The PDK used here is IHP SG13G2 with a modified .lib file: the timing, capacitance and power values were changed, while the .lef, .gds and wire RC files are unchanged. All results below are for the modified .lib, and differ from what the original PDK gives.

**config.mk**
```make
export PLATFORM = ihp-sg13g2
export DESIGN_NAME = priority_arbiter
export DESIGN_NICKNAME = d
export VERILOG_FILES = /design/src/rtl/priority_arbiter.sv
export SDC_FILE = /design/constraint.sdc
export NUM_CORES = 1
export LEC_CHECK = 0
export BUFFER_PORTS_ARGS = -buffer_cell sg13g2_buf_2
export CORE_ASPECT_RATIO = 0.9
export CORE_MARGIN = 24
export CORE_UTILIZATION = 59
export DETAILED_ROUTE_END_ITERATION = 10
export LIB_FILES = /design/modified/sg13g2_stdcell_typ_1p20V_25C.lib
export PLACE_DENSITY = 0.86
export SLEW_MARGIN = 10
export SYNTH_ARGS = -nofsm -noshare
export SYNTH_HDL_FRONTEND = slang
export SYNTH_SLANG_ARGS = --single-unit
```
**constraint.sdc**
```tcl
create_clock -name clk -period 2.8 [get_ports clk]
set_input_delay 0.42 -clock clk [delete_from_list [all_inputs] [get_ports clk]]
set_output_delay 0.42 -clock clk [all_outputs]
set_load 0.02 [all_outputs]
```
**src/rtl/priority_arbiter.sv**
```systemverilog
// N-channel request arbiter with selectable fixed-priority or round-robin selection.
// The grant is locked until ack, then re-arbitrated back-to-back.
module priority_arbiter #(
    parameter int N = 8,
    localparam int IDX_W = $clog2(N)
) (
    input  logic             clk,
    input  logic             rst,
    input  logic [N-1:0]     req,
    input  logic             rr_mode,
    input  logic             ack,
    output logic [N-1:0]     gnt,
    output logic [IDX_W-1:0] gnt_idx,
    output logic             gnt_valid,
    output logic             zero
);

    typedef enum logic [0:0] {
        IDLE  = 1'b0,
        GRANT = 1'b1
    } state_t;

    localparam logic [IDX_W-1:0] LAST_IDX = IDX_W'(N - 1);
    localparam logic [IDX_W:0]   N_EXT    = (IDX_W + 1)'(N);

    state_t           state_r;
    state_t           state_nxt_s;
    logic [IDX_W-1:0] ptr_r;
    logic [IDX_W-1:0] ptr_nxt_s;
    logic [IDX_W-1:0] fix_idx_s;
    logic [IDX_W-1:0] rr_idx_s;
    logic [IDX_W:0]   rr_pos_s;
    logic             rr_found_s;
    logic [IDX_W-1:0] win_idx_s;
    logic [N-1:0]     gnt_nxt_s;
    logic [IDX_W-1:0] gnt_idx_nxt_s;
    logic             valid_nxt_s;
    logic             any_req_s;

    assign any_req_s = |req;

    // Fixed priority: highest set index wins, so the last match in the upward scan is kept.
    always_comb begin
        fix_idx_s = '0;
        for (int i = 0; i < N; i++) begin
            if (req[i]) begin
                fix_idx_s = i[IDX_W-1:0];
            end else begin
                fix_idx_s = fix_idx_s;
            end
        end
    end

    // Round-robin: scan upward from ptr with wrap at N, first requester wins.
    always_comb begin
        rr_idx_s   = '0;
        rr_found_s = 1'b0;
        rr_pos_s   = '0;
        for (int k = 0; k < N; k++) begin
            rr_pos_s = {1'b0, ptr_r} + k[IDX_W:0];
            if (rr_pos_s >= N_EXT) begin
                rr_pos_s = rr_pos_s - N_EXT;
            end else begin
                rr_pos_s = rr_pos_s;
            end
            if (!rr_found_s && req[rr_pos_s[IDX_W-1:0]]) begin
                rr_found_s = 1'b1;
                rr_idx_s   = rr_pos_s[IDX_W-1:0];
            end else begin
                rr_found_s = rr_found_s;
            end
        end
    end

    assign win_idx_s = rr_mode ? rr_idx_s : fix_idx_s;

    // Next state and next register values; a grant is only ever changed on arbitration or release.
    always_comb begin
        state_nxt_s   = state_r;
        ptr_nxt_s     = ptr_r;
        gnt_nxt_s     = gnt;
        gnt_idx_nxt_s = gnt_idx;
        valid_nxt_s   = gnt_valid;
        case (state_r)
            IDLE, GRANT: begin
                if ((state_r == IDLE) || ack) begin
                    if (any_req_s) begin
                        state_nxt_s            = GRANT;
                        gnt_nxt_s              = '0;
                        gnt_nxt_s[win_idx_s]   = 1'b1;
                        gnt_idx_nxt_s          = win_idx_s;
                        valid_nxt_s            = 1'b1;
                        ptr_nxt_s              = (win_idx_s == LAST_IDX) ? '0 : win_idx_s + 1'b1;
                    end else begin
                        state_nxt_s   = IDLE;
                        gnt_nxt_s     = '0;
                        gnt_idx_nxt_s = '0;
                        valid_nxt_s   = 1'b0;
                    end
                end else begin
                    state_nxt_s = GRANT;
                end
            end
            default: begin
                state_nxt_s   = IDLE;
                gnt_nxt_s     = '0;
                gnt_idx_nxt_s = '0;
                valid_nxt_s   = 1'b0;
            end
        endcase
    end

    // State, pointer and registered outputs; reset drops any grant at once.
    always_ff @(posedge clk or posedge rst) begin
        if (rst) begin
            state_r   <= IDLE;
            ptr_r     <= '0;
            gnt       <= '0;
            gnt_idx   <= '0;
            gnt_valid <= 1'b0;
            zero      <= 1'b1;
        end else begin
            state_r   <= state_nxt_s;
            ptr_r     <= ptr_nxt_s;
            gnt       <= gnt_nxt_s;
            gnt_idx   <= gnt_idx_nxt_s;
            gnt_valid <= valid_nxt_s;
            zero      <= ~valid_nxt_s;
        end
    end

endmodule

```
**ihp-sg13g2_excerpts/config.mk**
```make
# Excerpt of ihp-sg13g2/config.mk
# The design's config.mk overrides what is set with ?=.
export DONT_USE_CELLS += \
sg13g2_lgcp_1 \
sg13g2_sighold \
sg13g2_slgcp_1 \
sg13g2_dfrbp_2
export IO_PLACER_V ?= Metal2
export IO_PLACER_H ?= Metal3
export MIN_ROUTING_LAYER    ?= Metal2
export MAX_ROUTING_LAYER    ?= Metal5
```
**ihp-sg13g2_excerpts/tech.lef**
```lef
# Excerpt of ihp-sg13g2/lef/sg13g2_tech.lef
LAYER Metal1
  TYPE ROUTING ;
  DIRECTION HORIZONTAL ;
  PITCH 0.42 ;
  WIDTH 0.16 ;
END Metal1
LAYER Metal2
  TYPE ROUTING ;
  DIRECTION VERTICAL ;
  PITCH 0.48 ;
  WIDTH 0.20 ;
END Metal2
LAYER Metal3
  TYPE ROUTING ;
  DIRECTION HORIZONTAL ;
  PITCH 0.42 ;
  WIDTH 0.20 ;
END Metal3
LAYER Metal4
  TYPE ROUTING ;
  DIRECTION VERTICAL ;
  PITCH 0.48 ;
  WIDTH 0.20 ;
END Metal4
LAYER Metal5
  TYPE ROUTING ;
  DIRECTION HORIZONTAL ;
  PITCH 0.42 ;
  WIDTH 0.20 ;
END Metal5
# Excerpt of ihp-sg13g2/lef/sg13g2_stdcell.lef
SITE CoreSite
  CLASS CORE ;
  SIZE 0.48 BY 3.78 ;
END CoreSite
```
**ihp-sg13g2_excerpts/setRC.tcl**
```tcl
# Excerpt of ihp-sg13g2/setRC.tcl
# kohm/um and pF/um, for estimates until the routed wires are extracted.
set_layer_rc -layer Metal2 -resistance 2.53519E-03 -capacitance 1.69121E-04
set_layer_rc -layer Metal3 -resistance 1.54329E-03 -capacitance 1.82832E-04
set_layer_rc -layer Metal4 -resistance 6.31424E-04 -capacitance 1.66454E-04
set_layer_rc -layer Metal5 -resistance 6.84051E-04 -capacitance 8.57431E-05
set_wire_rc -signal -resistance 2.07259E-03 -capacitance 1.73072E-04
set_wire_rc -clock -resistance 2.48603E-03 -capacitance 1.44812E-04
```
**ihp-sg13g2_excerpts/modified/cells.lib**
```liberty
/* Modified .lib (not the original IHP SG13G2 values) */
/* Excerpt of the modified library that the flow read. Cells: for some kinds of gate, the type with
   the most total area after synthesis of run 1. Some cells of the worst setup path after synthesis
   of run 1 are included. Delay tables are given for some arcs of that path, cut to the rows and
   columns near its slews and loads. Of an arc's conditions, only those that set its delay on the
   path are kept. Further tables are examples, with their first few index points only. Everything
   else is left out. */
/* /design/modified/sg13g2_stdcell_typ_1p20V_25C.lib (modified) */
library (sg13g2_stdcell_typ_1p20V_25C) {
  delay_model : table_lookup;
  capacitive_load_unit (1,pf);
  leakage_power_unit : "1pW";
  time_unit : "1ns";
  voltage_unit : "1V";
  input_threshold_pct_fall : 50;
  input_threshold_pct_rise : 50;
  nom_voltage : 1.2;
  output_threshold_pct_fall : 50;
  output_threshold_pct_rise : 50;
  slew_lower_threshold_pct_fall : 20;
  slew_lower_threshold_pct_rise : 20;
  slew_upper_threshold_pct_fall : 80;
  slew_upper_threshold_pct_rise : 80;
  power_lut_template (POWER_7x7ds1) {
    variable_1 : input_transition_time;
    variable_2 : total_output_net_capacitance;
  }
  lu_table_template (TIMING_DELAY_7x7ds1) {
    variable_1 : input_net_transition;
    variable_2 : total_output_net_capacitance;
  }
  power_lut_template (passive_POWER_7x1ds1) {
    variable_1 : input_transition_time;
  }
  cell (sg13g2_a22oi_1) {
    area : 10.8486;
    cell_leakage_power : 356.883;
    pin (Y) {
      direction : "output";
      function : "!((A1*A2)+(B1*B2))";
      timing () {
        related_pin : "B1";
        timing_sense : negative_unate;
        timing_type : combinational;
        when : "(A1 * !A2)";
        cell_rise (TIMING_DELAY_7x7ds1) {
          index_1 ("0.0186, 0.0966, 0.174, 0.3294");
          index_2 ("0.001, 0.0234, 0.039");
          values ( \
            "0.0912195, 0.302856, 0.447178", \
            "0.14015, 0.360363, 0.505131", \
            "0.173525, 0.415414, 0.56135", \
            "0.21984, 0.513781, 0.671856" \
          );
        }
      }
    }
    pin (A1) {
      direction : "input";
      capacitance : 0.00319672;
    }
    pin (A2) {
      direction : "input";
      capacitance : 0.00318856;
    }
    pin (B1) {
      direction : "input";
      capacitance : 0.00312901;
    }
    pin (B2) {
      direction : "input";
      capacitance : 0.00310585;
    }
  }
  cell (sg13g2_and2_1) {
    area : 9.072;
    cell_leakage_power : 185.774;
    pin (X) {
      direction : "output";
      function : "(A*B)";
      timing () {
        related_pin : "A";
        timing_sense : positive_unate;
        timing_type : combinational;
        cell_rise (TIMING_DELAY_7x7ds1) {
          index_1 ("0.0186, 0.0966");
          index_2 ("0.001, 0.0234, 0.039");
          values ( \
            "0.0702754, 0.143187, 0.189512", \
            "0.104396, 0.17834, 0.224584" \
          );
        }
      }
    }
    pin (A) {
      direction : "input";
      capacitance : 0.00241543;
    }
    pin (B) {
      direction : "input";
      capacitance : 0.00240931;
    }
  }
  cell (sg13g2_buf_4) {
    area : 14.5152;
    pin (X) {
      direction : "output";
      function : "A";
      timing () {
        related_pin : "A";
        timing_sense : positive_unate;
        timing_type : combinational;
        cell_fall (TIMING_DELAY_7x7ds1) {
          index_1 ("0.0966, 0.174");
          index_2 ("0.001, 0.0936");
          values ( \
            "0.112825, 0.186512", \
            "0.140713, 0.216758" \
          );
        }
      }
    }
    pin (A) {
      direction : "input";
      capacitance : 0.00385024;
    }
  }
  cell (sg13g2_buf_8) {
    area : 23.5872;
    cell_leakage_power : 962.839;
    pin (X) {
      direction : "output";
      function : "A";
    }
    pin (A) {
      direction : "input";
      capacitance : 0.00890841;
    }
  }
  cell (sg13g2_dfrbpq_1) {
    area : 48.9888;
    cell_leakage_power : 709.617;
    pin (Q) {
      direction : "output";
      function : "IQ";
      timing () {
        related_pin : "CLK";
        timing_sense : non_unate;
        timing_type : rising_edge;
        cell_rise (TIMING_DELAY_7x7ds1) {
          index_1 ("0.0186, 0.0966");
          index_2 ("0.001, 0.0234");
          values ( \
            "0.187574, 0.265867", \
            "0.23266, 0.311642" \
          );
        }
      }
    }
    pin (CLK) {
      direction : "input";
      capacitance : 0.00218805;
      internal_power () {
        rise_power (passive_POWER_7x1ds1) {
          index_1 ("0.0186, 0.0966, 0.174");
          values ( \
            "0.0101631, 0.00980766, 0.00983195" \
          );
        }
      }
    }
    pin (D) {
      direction : "input";
      capacitance : 0.0011215;
    }
    pin (RESET_B) {
      direction : "input";
      capacitance : 0.00401846;
    }
    ff (IQ,IQN) {
      clear : "RESET_B'";
      clocked_on : "CLK";
      next_state : "D";
    }
  }
  cell (sg13g2_inv_1) {
    area : 5.4432;
    cell_leakage_power : 129.157;
    pin (Y) {
      direction : "output";
      function : "!(A)";
      timing () {
        related_pin : "A";
        timing_sense : negative_unate;
        timing_type : combinational;
        cell_rise (TIMING_DELAY_7x7ds1) {
          index_1 ("0.0186, 0.0966, 0.174");
          index_2 ("0.001, 0.0234");
          values ( \
            "0.0205647, 0.0848969", \
            "0.0398334, 0.127379", \
            "0.0494593, 0.16103" \
          );
        }
      }
    }
    pin (A) {
      direction : "input";
      capacitance : 0.00215059;
    }
  }
  cell (sg13g2_mux4_1) {
    area : 38.1024;
    cell_leakage_power : 841.605;
    pin (X) {
      direction : "output";
      function : "(A0*(!S0*!S1))+(A1*(S0*!S1))+(A2*(!S0*S1))+(A3*(S0*S1))";
      timing () {
        related_pin : "A3";
        timing_sense : positive_unate;
        timing_type : combinational;
        cell_fall (TIMING_DELAY_7x7ds1) {
          index_1 ("0.0186, 0.0966");
          index_2 ("0.001, 0.0234");
          values ( \
            "0.188811, 0.27785", \
            "0.222451, 0.311335" \
          );
        }
      }
      internal_power () {
        related_pin : "S1";
        rise_power (POWER_7x7ds1) {
          index_1 ("0.0186, 0.0966, 0.174");
          index_2 ("0.001, 0.0234, 0.039");
          values ( \
            "0.0050568, 0.00526026, 0.00529133", \
            "0.00525631, 0.00550274, 0.00551893", \
            "0.00544124, 0.00562763, 0.00567659" \
          );
        }
      }
    }
    pin (A0) {
      direction : "input";
      capacitance : 0.00286587;
    }
    pin (A1) {
      direction : "input";
      capacitance : 0.00284253;
    }
    pin (A2) {
      direction : "input";
      capacitance : 0.00286448;
    }
    pin (A3) {
      direction : "input";
      capacitance : 0.00292809;
    }
    pin (S0) {
      direction : "input";
      capacitance : 0.00849624;
    }
    pin (S1) {
      direction : "input";
      capacitance : 0.00516859;
    }
  }
  cell (sg13g2_nand2_1) {
    area : 7.2576;
    cell_leakage_power : 177.115;
    pin (Y) {
      direction : "output";
      function : "!(A*B)";
      timing () {
        related_pin : "A";
        timing_sense : negative_unate;
        timing_type : combinational;
        cell_rise (TIMING_DELAY_7x7ds1) {
          index_1 ("0.0186, 0.0966, 0.174");
          index_2 ("0.001, 0.0234, 0.039");
          values ( \
            "0.0302149, 0.115524, 0.173028", \
            "0.0581284, 0.172252, 0.231807", \
            "0.0720585, 0.2172, 0.283867" \
          );
        }
      }
    }
    pin (A) {
      direction : "input";
      capacitance : 0.00253962;
    }
    pin (B) {
      direction : "input";
      capacitance : 0.00262075;
    }
  }
  cell (sg13g2_nor3_1) {
    area : 9.072;
    cell_leakage_power : 246.268;
    pin (Y) {
      direction : "output";
      function : "!(A+B+C)";
    }
    pin (A) {
      direction : "input";
      capacitance : 0.00273999;
    }
    pin (B) {
      direction : "input";
      capacitance : 0.00275026;
    }
    pin (C) {
      direction : "input";
      capacitance : 0.00263787;
    }
  }
  cell (sg13g2_nor4_1) {
    area : 10.8864;
    pin (Y) {
      direction : "output";
      function : "!(A+B+C+D)";
      timing () {
        related_pin : "B";
        timing_sense : negative_unate;
        timing_type : combinational;
        cell_rise (TIMING_DELAY_7x7ds1) {
          index_1 ("0.0186, 0.0966");
          index_2 ("0.001, 0.0234, 0.039");
          values ( \
            "0.110973, 0.377816, 0.561058", \
            "0.136035, 0.404107, 0.587948" \
          );
        }
      }
    }
    pin (A) {
      direction : "input";
      capacitance : 0.00271794;
    }
    pin (B) {
      direction : "input";
      capacitance : 0.00273273;
    }
    pin (C) {
      direction : "input";
      capacitance : 0.00270482;
    }
    pin (D) {
      direction : "input";
      capacitance : 0.00257766;
    }
  }
  cell (sg13g2_o21ai_1) {
    area : 9.072;
    cell_leakage_power : 248.214;
    pin (Y) {
      direction : "output";
      function : "!((A1+A2)*B1)";
      timing () {
        related_pin : "A1";
        timing_sense : negative_unate;
        timing_type : combinational;
        cell_rise (TIMING_DELAY_7x7ds1) {
          index_1 ("0.0186, 0.0966, 0.174");
          index_2 ("0.001, 0.0234");
          values ( \
            "0.0681783, 0.2281", \
            "0.0972553, 0.261153", \
            "0.116162, 0.28944" \
          );
        }
      }
      internal_power () {
        related_pin : "B1";
        rise_power (POWER_7x7ds1) {
          index_1 ("0.0186, 0.0966");
          index_2 ("0.001, 0.0234");
          values ( \
            "0.00103568, 0.00134975", \
            "0.000941892, 0.00120541" \
          );
        }
      }
    }
    pin (A1) {
      direction : "input";
      capacitance : 0.00323669;
    }
    pin (A2) {
      direction : "input";
      capacitance : 0.00320698;
    }
    pin (B1) {
      direction : "input";
      capacitance : 0.00308124;
    }
  }
  cell (sg13g2_or2_1) {
    area : 9.072;
    cell_leakage_power : 178.087;
    pin (X) {
      direction : "output";
      function : "(A+B)";
      timing () {
        related_pin : "B";
        timing_sense : positive_unate;
        timing_type : combinational;
        cell_fall (TIMING_DELAY_7x7ds1) {
          index_1 ("0.0186, 0.0966");
          index_2 ("0.001, 0.0234");
          values ( \
            "0.10408, 0.182462", \
            "0.142752, 0.222181" \
          );
        }
      }
    }
    pin (A) {
      direction : "input";
      capacitance : 0.00261688;
    }
    pin (B) {
      direction : "input";
      capacitance : 0.00243495;
    }
  }
  cell (sg13g2_xnor2_1) {
    area : 14.5152;
    cell_leakage_power : 401.22;
    pin (Y) {
      direction : "output";
      function : "!(A^B)";
      timing () {
        related_pin : "A";
        timing_sense : non_unate;
        timing_type : combinational;
        cell_rise (TIMING_DELAY_7x7ds1) {
          index_1 ("0.0186, 0.0966, 0.174");
          index_2 ("0.001, 0.0234, 0.039");
          values ( \
            "0.0854019, 0.292672, 0.433865", \
            "0.128642, 0.343175, 0.48494", \
            "0.155504, 0.386796, 0.529786" \
          );
        }
      }
    }
    pin (A) {
      direction : "input";
      capacitance : 0.00511583;
    }
    pin (B) {
      direction : "input";
      capacitance : 0.00463036;
    }
  }
}
```
Results with the modified .lib:
-- Cells and area after synthesis of run 1, for the excerpt's cell types
- cells by type (cell ; count ; area (um2)):
    dfrbpq_1 ; 17 ; 832.8
    mux4_1 ; 7 ; 266.7
    o21ai_1 ; 17 ; 154.2
    nand2_1 ; 21 ; 152.4
    buf_8 ; 6 ; 141.5
    a22oi_1 ; 11 ; 119.3
    nor3_1 ; 12 ; 108.9
    inv_1 ; 15 ; 81.6
    and2_1 ; 7 ; 63.5
    nor4_1 ; 3 ; 32.7
    xnor2_1 ; 2 ; 29.0
    or2_1 ; 3 ; 27.2
    buf_4 ; 1 ; 14.5
    types not in the excerpt (21) ; 84 ; 985.2
    all cells ; 206 ; 3009.7

-- Worst setup path after synthesis of run 1, arc by arc
OpenSTA, ideal clock, no wires.
- path kind: input-to-reg
- arrival at the input port: 0.4200 ns
- arcs (cell ; timing arc ; edges ; input transition (ns) ; output load (pF) ; arc delay (ns) ; output arrival (ns)):
    buf_1 ; A to X ; fall to fall ; 0.0000 ; 0.0271 ; 0.1221 ; 0.5421
    mux2_2 ; A0 to X ; fall to fall ; 0.1025 ; 0.0029 ; 0.1720 ; 0.7141
    mux4_1 ; A3 to X ; fall to fall ; 0.0415 ; 0.0130 ; 0.2464 ; 0.9605
    or2_1 ; B to X ; fall to fall ; 0.0760 ; 0.0078 ; 0.1567 ; 1.1172
    nor2_1 ; B to Y ; fall to rise ; 0.0518 ; 0.0032 ; 0.0590 ; 1.1761
    a22oi_1 ; A2 to Y ; rise to fall ; 0.0518 ; 0.0055 ; 0.1296 ; 1.3058
    a22oi_1 ; B1 to Y ; fall to rise ; 0.1206 ; 0.0032 ; 0.1725 ; 1.4783
    a22oi_1 ; A1 to Y ; rise to fall ; 0.1308 ; 0.0037 ; 0.1578 ; 1.6361
    buf_4 ; A to X ; fall to fall ; 0.1071 ; 0.0276 ; 0.1378 ; 1.7740
    nor4_1 ; B to Y ; fall to rise ; 0.0434 ; 0.0028 ; 0.1401 ; 1.9141
    a21o_1 ; B1 to X ; rise to rise ; 0.1318 ; 0.0011 ; 0.1551 ; 2.0692
- arrival time: 2.0692 ns
- required time: 2.6542 ns
- path slack: 0.5850 ns

Results with the modified .lib:
==> results.cfg, run 1 <==
[sta]
hold_violations = 0
timing.hold.ws_ns = 0.342
fmax_ghz = 0.393
final-setup-viol-count = 0
finalCriticalPeriod_ns = 2.54
setup_tns_ns = 0
grt_setup_unrepaired = no
fin_skew_ns = 0.00350
slew_violations = 0
worst_pin_slew_ns = 0.358
slew_headroom_pct = 85.7
drv_fanout = 0
post-route-period-util_pct = 90.8

[grt]
grt_max_degree = 9
antenna_found_initial = 0
grt_use_total_pct = 5.83
grt_pass1_vias = 1651
grt_pass1_wl_um = 9940
grt_remaining_overflow = 0

[placement]
place_congestion = 0.515
port_buffers = 24
hpwl_um = 4970
place_area_um2 = 3140
dpl.cell_count = 238

[worst_setup_path]
cpMostUsedCell = a22oi_1
cp_cell_sequence = buf_2, buf_1, mux2_2, mux4_1, or2_1, nor2_1, a22oi_1, a22oi_1, a22oi_1, buf_1, xnor2_1, o21ai_1
arrival_ns = 2.59
critPathMaxStageDelay_ns = 0.30
cp_top_family = compound AO/OA/AOI/OAI gates
criticalPathCategory = flop to flop
crit_path_start_kind = flop
crit_path_end_kind = flop
cp.required_ns = 2.85
critPathSlowestCell = dfrbpq_2
worstPathMaxFanout = 8
path_buf_inv = 3

[power]
p_leak_nw = 197
powerDensity_nw_per_um2 = 399
peakVddDrop_uv = 5170

[yosys]
ys.warnings.count = 1
yosysSeqAreaShare_pct = 27.7
syn-num-nets = 218
yosysUniqueCellTypes = 34
ys_ff_latch = 17
synthFlopType = dfrbpq_1
synth_area_um2 = 3010
syn_area_per_cell_um2 = 14.6
syn_inst = 206

[job]
max_cap_violations = 0

[final_layout]
fin_cells = 247
diodes = 0
final_nets = 258
fin_area_um2 = 3240
n_fill_cell = 249
drive_gt1_share_pct = 17.0
syn2layout_area_growth_pct = 7.78

[clock_tree]
clock_path_buffers = 2
clk_latency_ns = 0.21
root_buffer = buf_4
holdBufCountCts = 0
htree_levels = 2
numCtsBuffers = 5
path_clk_slew_ns = 0.04
cts.sinks = 17
cts_tree = done

[outcome]
outcome = finished clean

[floorplan]
die_x_um = 123
fp.coreArea_um2 = 4810
n_tap_cell = 0
rows = 17
start_util_pct = 62.6
die_area_um2 = 14300
io_pins = 25
dieHeight_um = 116

[routing]
vias_per_cell = 6.70
drc = 0
metal2_length_um = 3100
ant_nets = 0
drtIter0Drc = 125
metal4_length_um = 279
drt_pass1_iterations = 4
wirelength_um = 6160
routedWlPerCell_um = 24.9
vias = 1656
dr_wl_metal3_um = 2790

[hold_path]
hold_path_class = flop to flop
-- final timing paths --
check	endpoint	cells past startpoint	startpoint	slack, ns
worst max-delay path	ptr_r[1]$_DFFE_PP0P_	12	ptr_r[1]$_DFFE_PP0P_	0.26
worst min-delay path	gnt[5]$_DFFE_PP0P_	2	gnt[5]$_DFFE_PP0P_	0.34
worst max register to register	ptr_r[1]$_DFFE_PP0P_	12	ptr_r[1]$_DFFE_PP0P_	0.26
worst min register to register	gnt[5]$_DFFE_PP0P_	2	gnt[5]$_DFFE_PP0P_	0.34
max in group asynchronous	gnt[4]$_DFFE_PP0P_	4	rst	1.77
min in group asynchronous	ptr_r[1]$_DFFE_PP0P_	2	rst	0.54
-- registers in the layout, indices dropped and copies added, names as in the netlist --
register / flops
gnt: 8
gnt_idx: 3
gnt_valid: 1
ptr_r: 3
state_r: 1
zero: 1
-- cells in the final DEF, fill, tap and decap left out, types with 8 or more instances in the layout --
cell type / count
nor3_1: 12
buf_2: 27
dfrbpq_1: 16
mux2_1: 8
nand3_1: 9
inv_1: 15
nor2_1: 13
nand2_1: 21
a21oi_1: 12
buf_1: 20
a22oi_1: 11
o21ai_1: 17
-- synth_stat cells, types with 4 or more instances --
cell / n / area share [%]
nor2_1: 13 / 3.1
dfrbpq_1: 17 / 28
inv_1: 15 / 2.7
mux2_1: 8 / 4.8
nand3b_1: 5 / 2.1
nand2_1: 21 / 5.1
buf_8: 6 / 4.7
nor3_1: 12 / 3.6
o21ai_1: 17 / 5.1
a21oi_1: 12 / 3.6
and2_1: 7 / 2.1
mux4_1: 7 / 8.9
a21o_1: 6 / 2.5
nor2b_1: 7 / 2.1
nand2b_1: 4 / 1.2
nand3_1: 9 / 2.7
mux2_2: 5 / 3.3
a22oi_1: 11 / 4.0
-- report_power, final --
part	internal (mW)	switching, mW
sequential	0.400	0.0423
combinational	0.273	0.481
clock	0.0448	0.0544
-- cells by family after synthesis --
group                     count (synthesis)  share of synthesized area, %
DFF                                      17                          27.7
and+or+nand+nor                          91                          26.8
buffers and inverters                    26                          10.4
AOI/OAI and AO/OA                        49                          16.7
xor gates and xnor gates                  3                          1.45
muxes                                    20                          17.0
-- metal layers --
| layer | GRT usage, % | vias to the layer above | part of all wire, % |
|---|---|---|---|
| Metal1 | - | 837 | - |
| Metal2 | 14.7 | 756 | 50 |
| Metal4 | 0.0957 | 0 | 4.5 |
| Metal3 | 9.19 | 63 | 45 |
| Metal5 | 0 | - | 0 |
-- worst reg2reg max path: stages (launching register included) --
cell,delay [ns]
dfrbpq_2,0.30
buf_2,0.16
buf_1,0.15
mux2_2,0.23
mux4_1,0.28
or2_1,0.18
nor2_1,0.07
a22oi_1,0.15
a22oi_1,0.19
a22oi_1,0.19
buf_1,0.18
xnor2_1,0.20
o21ai_1,0.10
-- final cells by class --
class                   instances  area [um^2]  share of cell area, %
multi-input cells             163         1870                   57.5
flip-flops and latches         17          835                   25.7
inverters                      15         81.6                   2.52
clock buffers                   8         94.3                   2.91
repair buffers                 44          368                   11.4
-- what timing repair did --
| item | 4_1_cts | 5_1_grt |
|---|---|---|
| resized for setup | 0 | 1 |
| endpoints found under the setup margin | 0 | 8 |
| setup buffers | 0 | 1 |
-- per-stage QoR --
step	setup WS (ns)	util, %	power, mW
detailed placement	0.188	65.2	1.18
global route	0.00503	67.4	1.40
finish	0.257	67.4	1.30
global placement	0.203	65.2	1.15
CTS	0.194	67.2	1.28
floorplan	0.585	-	1.05
No activity file was read; power rests on OpenSTA's default activity.
==> run 2: changes to the inputs <==
clock period = 2.9 ns   (was 2.8 ns; I/O delays follow)
Results with the modified .lib:
==> run 2 against run 1 <==
Core utilization fell by 0.15 points. Critical path type unchanged. Count of clock-buffer cells in the layout is the same. Routed wire length fell by 4.3%. Clock skew is 0.00079 ns higher. Sequential power decreased by 4%. Flip-flop and latch count did not move.
==> results.cfg, run 2 (synthesis gave the netlist of run 1 again) <==
[final_layout]
max_flop_register = gnt
final_nets = 257
largest_register_ffs = 8
diodes = 0
final_core_util_pct = 67.3
n_fill_cell = 246
final_cell_mix = buf_2, nand2_1, buf_1, o21ai_1, dfrbpq_1
syn2layout_area_growth_pct = 7.53
layout_commonest_cell = buf_2
reg_top3 = gnt (8), gnt_idx (3), ptr_r (3)
drive_gt1_share_pct = 17.1

[clock_tree]
numCtsBuffers = 5
cts.sinks = 17
clk_latency_ns = 0.20
path_clk_slew_ns = 0.04
htree_levels = 2
root_buffer = buf_4
cts_tree = done
clock_path_buffers = 2
holdBufCountCts = 0

[sta]
timing.hold.ws_ns = 0.344
worst_pin_slew_ns = 0.412
setup_tns_ns = 0
finalCriticalPeriod_ns = 2.75
slew_violations = 0
final-setup-viol-count = 0
slew_headroom_pct = 83.6
fin_skew_ns = 0.00429
drv_fanout = 0
post-route-period-util_pct = 95.0
hold_violations = 0
fmax_ghz = 0.363

[placement]
port_buffers = 24
place_congestion = 0.490
hpwl_um = 4820

[power]
p_leak_nw = 199
peakVddDrop_uv = 2980
powerDensity_nw_per_um2 = 381

[hold_path]
hold_path_class = flop to flop

[routing]
routedWlPerCell_um = 24.0
drt_pass1_iterations = 4
wirelength_um = 5900
drtIter0Drc = 101
dr_wl_metal3_um = 2630
vias = 1608
drc = 0
metal2_length_um = 2920
metal4_length_um = 345
vias_per_cell = 6.54
ant_nets = 0

[floorplan]
io_pins = 25
fp.coreArea_um2 = 4810
n_tap_cell = 0
die_area_um2 = 14300
dieHeight_um = 116
start_util_pct = 62.6
die_x_um = 123
rows = 17

[worst_setup_path]
worstPathMaxFanout = 8
arrival_ns = 2.80
criticalPathCategory = flop to flop
crit_path_start_kind = flop
crit_path_end_kind = flop
cp.required_ns = 2.94

[grt]
grt_use_total_pct = 5.62
grt_pass1_vias = 1617
grt_max_degree = 9
grt_remaining_overflow = 0
antenna_found_initial = 0
grt_pass1_wl_um = 9600

[outcome]
outcome = finished clean

[job]
max_cap_violations = 0
run 2: per-stage QoR:
step	power (mW)	area, um^2	std cells	setup slack (ns)
3_3_place_gp	1.12	3130	237	0.298
6_report	1.23	3240	246	0.145
5_1_grt	1.34	3240	246	-0.0233
2_1_floorplan	1.01	3010	206	0.670
3_5_place_dp	1.13	3130	237	0.220
4_1_cts	1.23	3230	245	0.200
run 2: repair_timing:
item	4_1_cts	5_1_grt
setup buffers	0	1
endpoints found under the setup margin	0	2
resized for setup	0	1
run 2: critical path, stage by stage (launching register included):
cell	delay, ns
dfrbpq_1	0.32
buf_1	0.21
mux2_2	0.29
a21o_1	0.22
a221oi_1	0.43
nand3_1	0.29
a22oi_1	0.36
nand2_2	0.20
or3_1	0.23
o21ai_1	0.05
run 2: layer usage:
layer   vias to the layer above  track usage [%]  share of wire (%)
Metal2                      705             13.9                 50
Metal3                       71             9.10                 45
Metal1                      832                -                  -
Metal5                        -                0                  0
Metal4                        0                0                5.9
run 2: path summary, 6_finish.rpt:
| check | from | endpoint | slack, ns | depth (start not counted) |
|---|---|---|---|---|
| hold / removal | gnt[2]$_DFFE_PP0P_ | gnt[2]$_DFFE_PP0P_ | 0.34 | 2 |
| hold reg to reg | gnt[2]$_DFFE_PP0P_ | gnt[2]$_DFFE_PP0P_ | 0.34 | 2 |
| min in group asynchronous | rst | ptr_r[1]$_DFFE_PP0P_ | 0.51 | 2 |
| setup / recovery | ptr_r[1]$_DFFE_PP0P_ | gnt[3]$_DFFE_PP0P_ | 0.15 | 9 |
| max in group asynchronous | rst | gnt[2]$_DFFE_PP0P_ | 1.85 | 4 |
| setup reg to reg | ptr_r[1]$_DFFE_PP0P_ | gnt[3]$_DFFE_PP0P_ | 0.15 | 9 |
run 2: cell type report:
| cell class | count | area (um^2) | area share, % |
|---|---|---|---|
| Clock buffer | 8 | 94.3 | 2.91 |
| Multi-Input combinational cell | 163 | 1870 | 57.6 |
| Inverter | 15 | 81.6 | 2.52 |
| Timing Repair Buffer | 43 | 363 | 11.2 |
| Sequential cell | 17 | 833 | 25.7 |
run 2: power by group:
group / switching [mW] / internal, mW / total, mW
registers: 0.0389 / 0.385 / 0.424
clock network: 0.0489 / 0.0432 / 0.0923
logic: 0.456 / 0.262 / 0.718
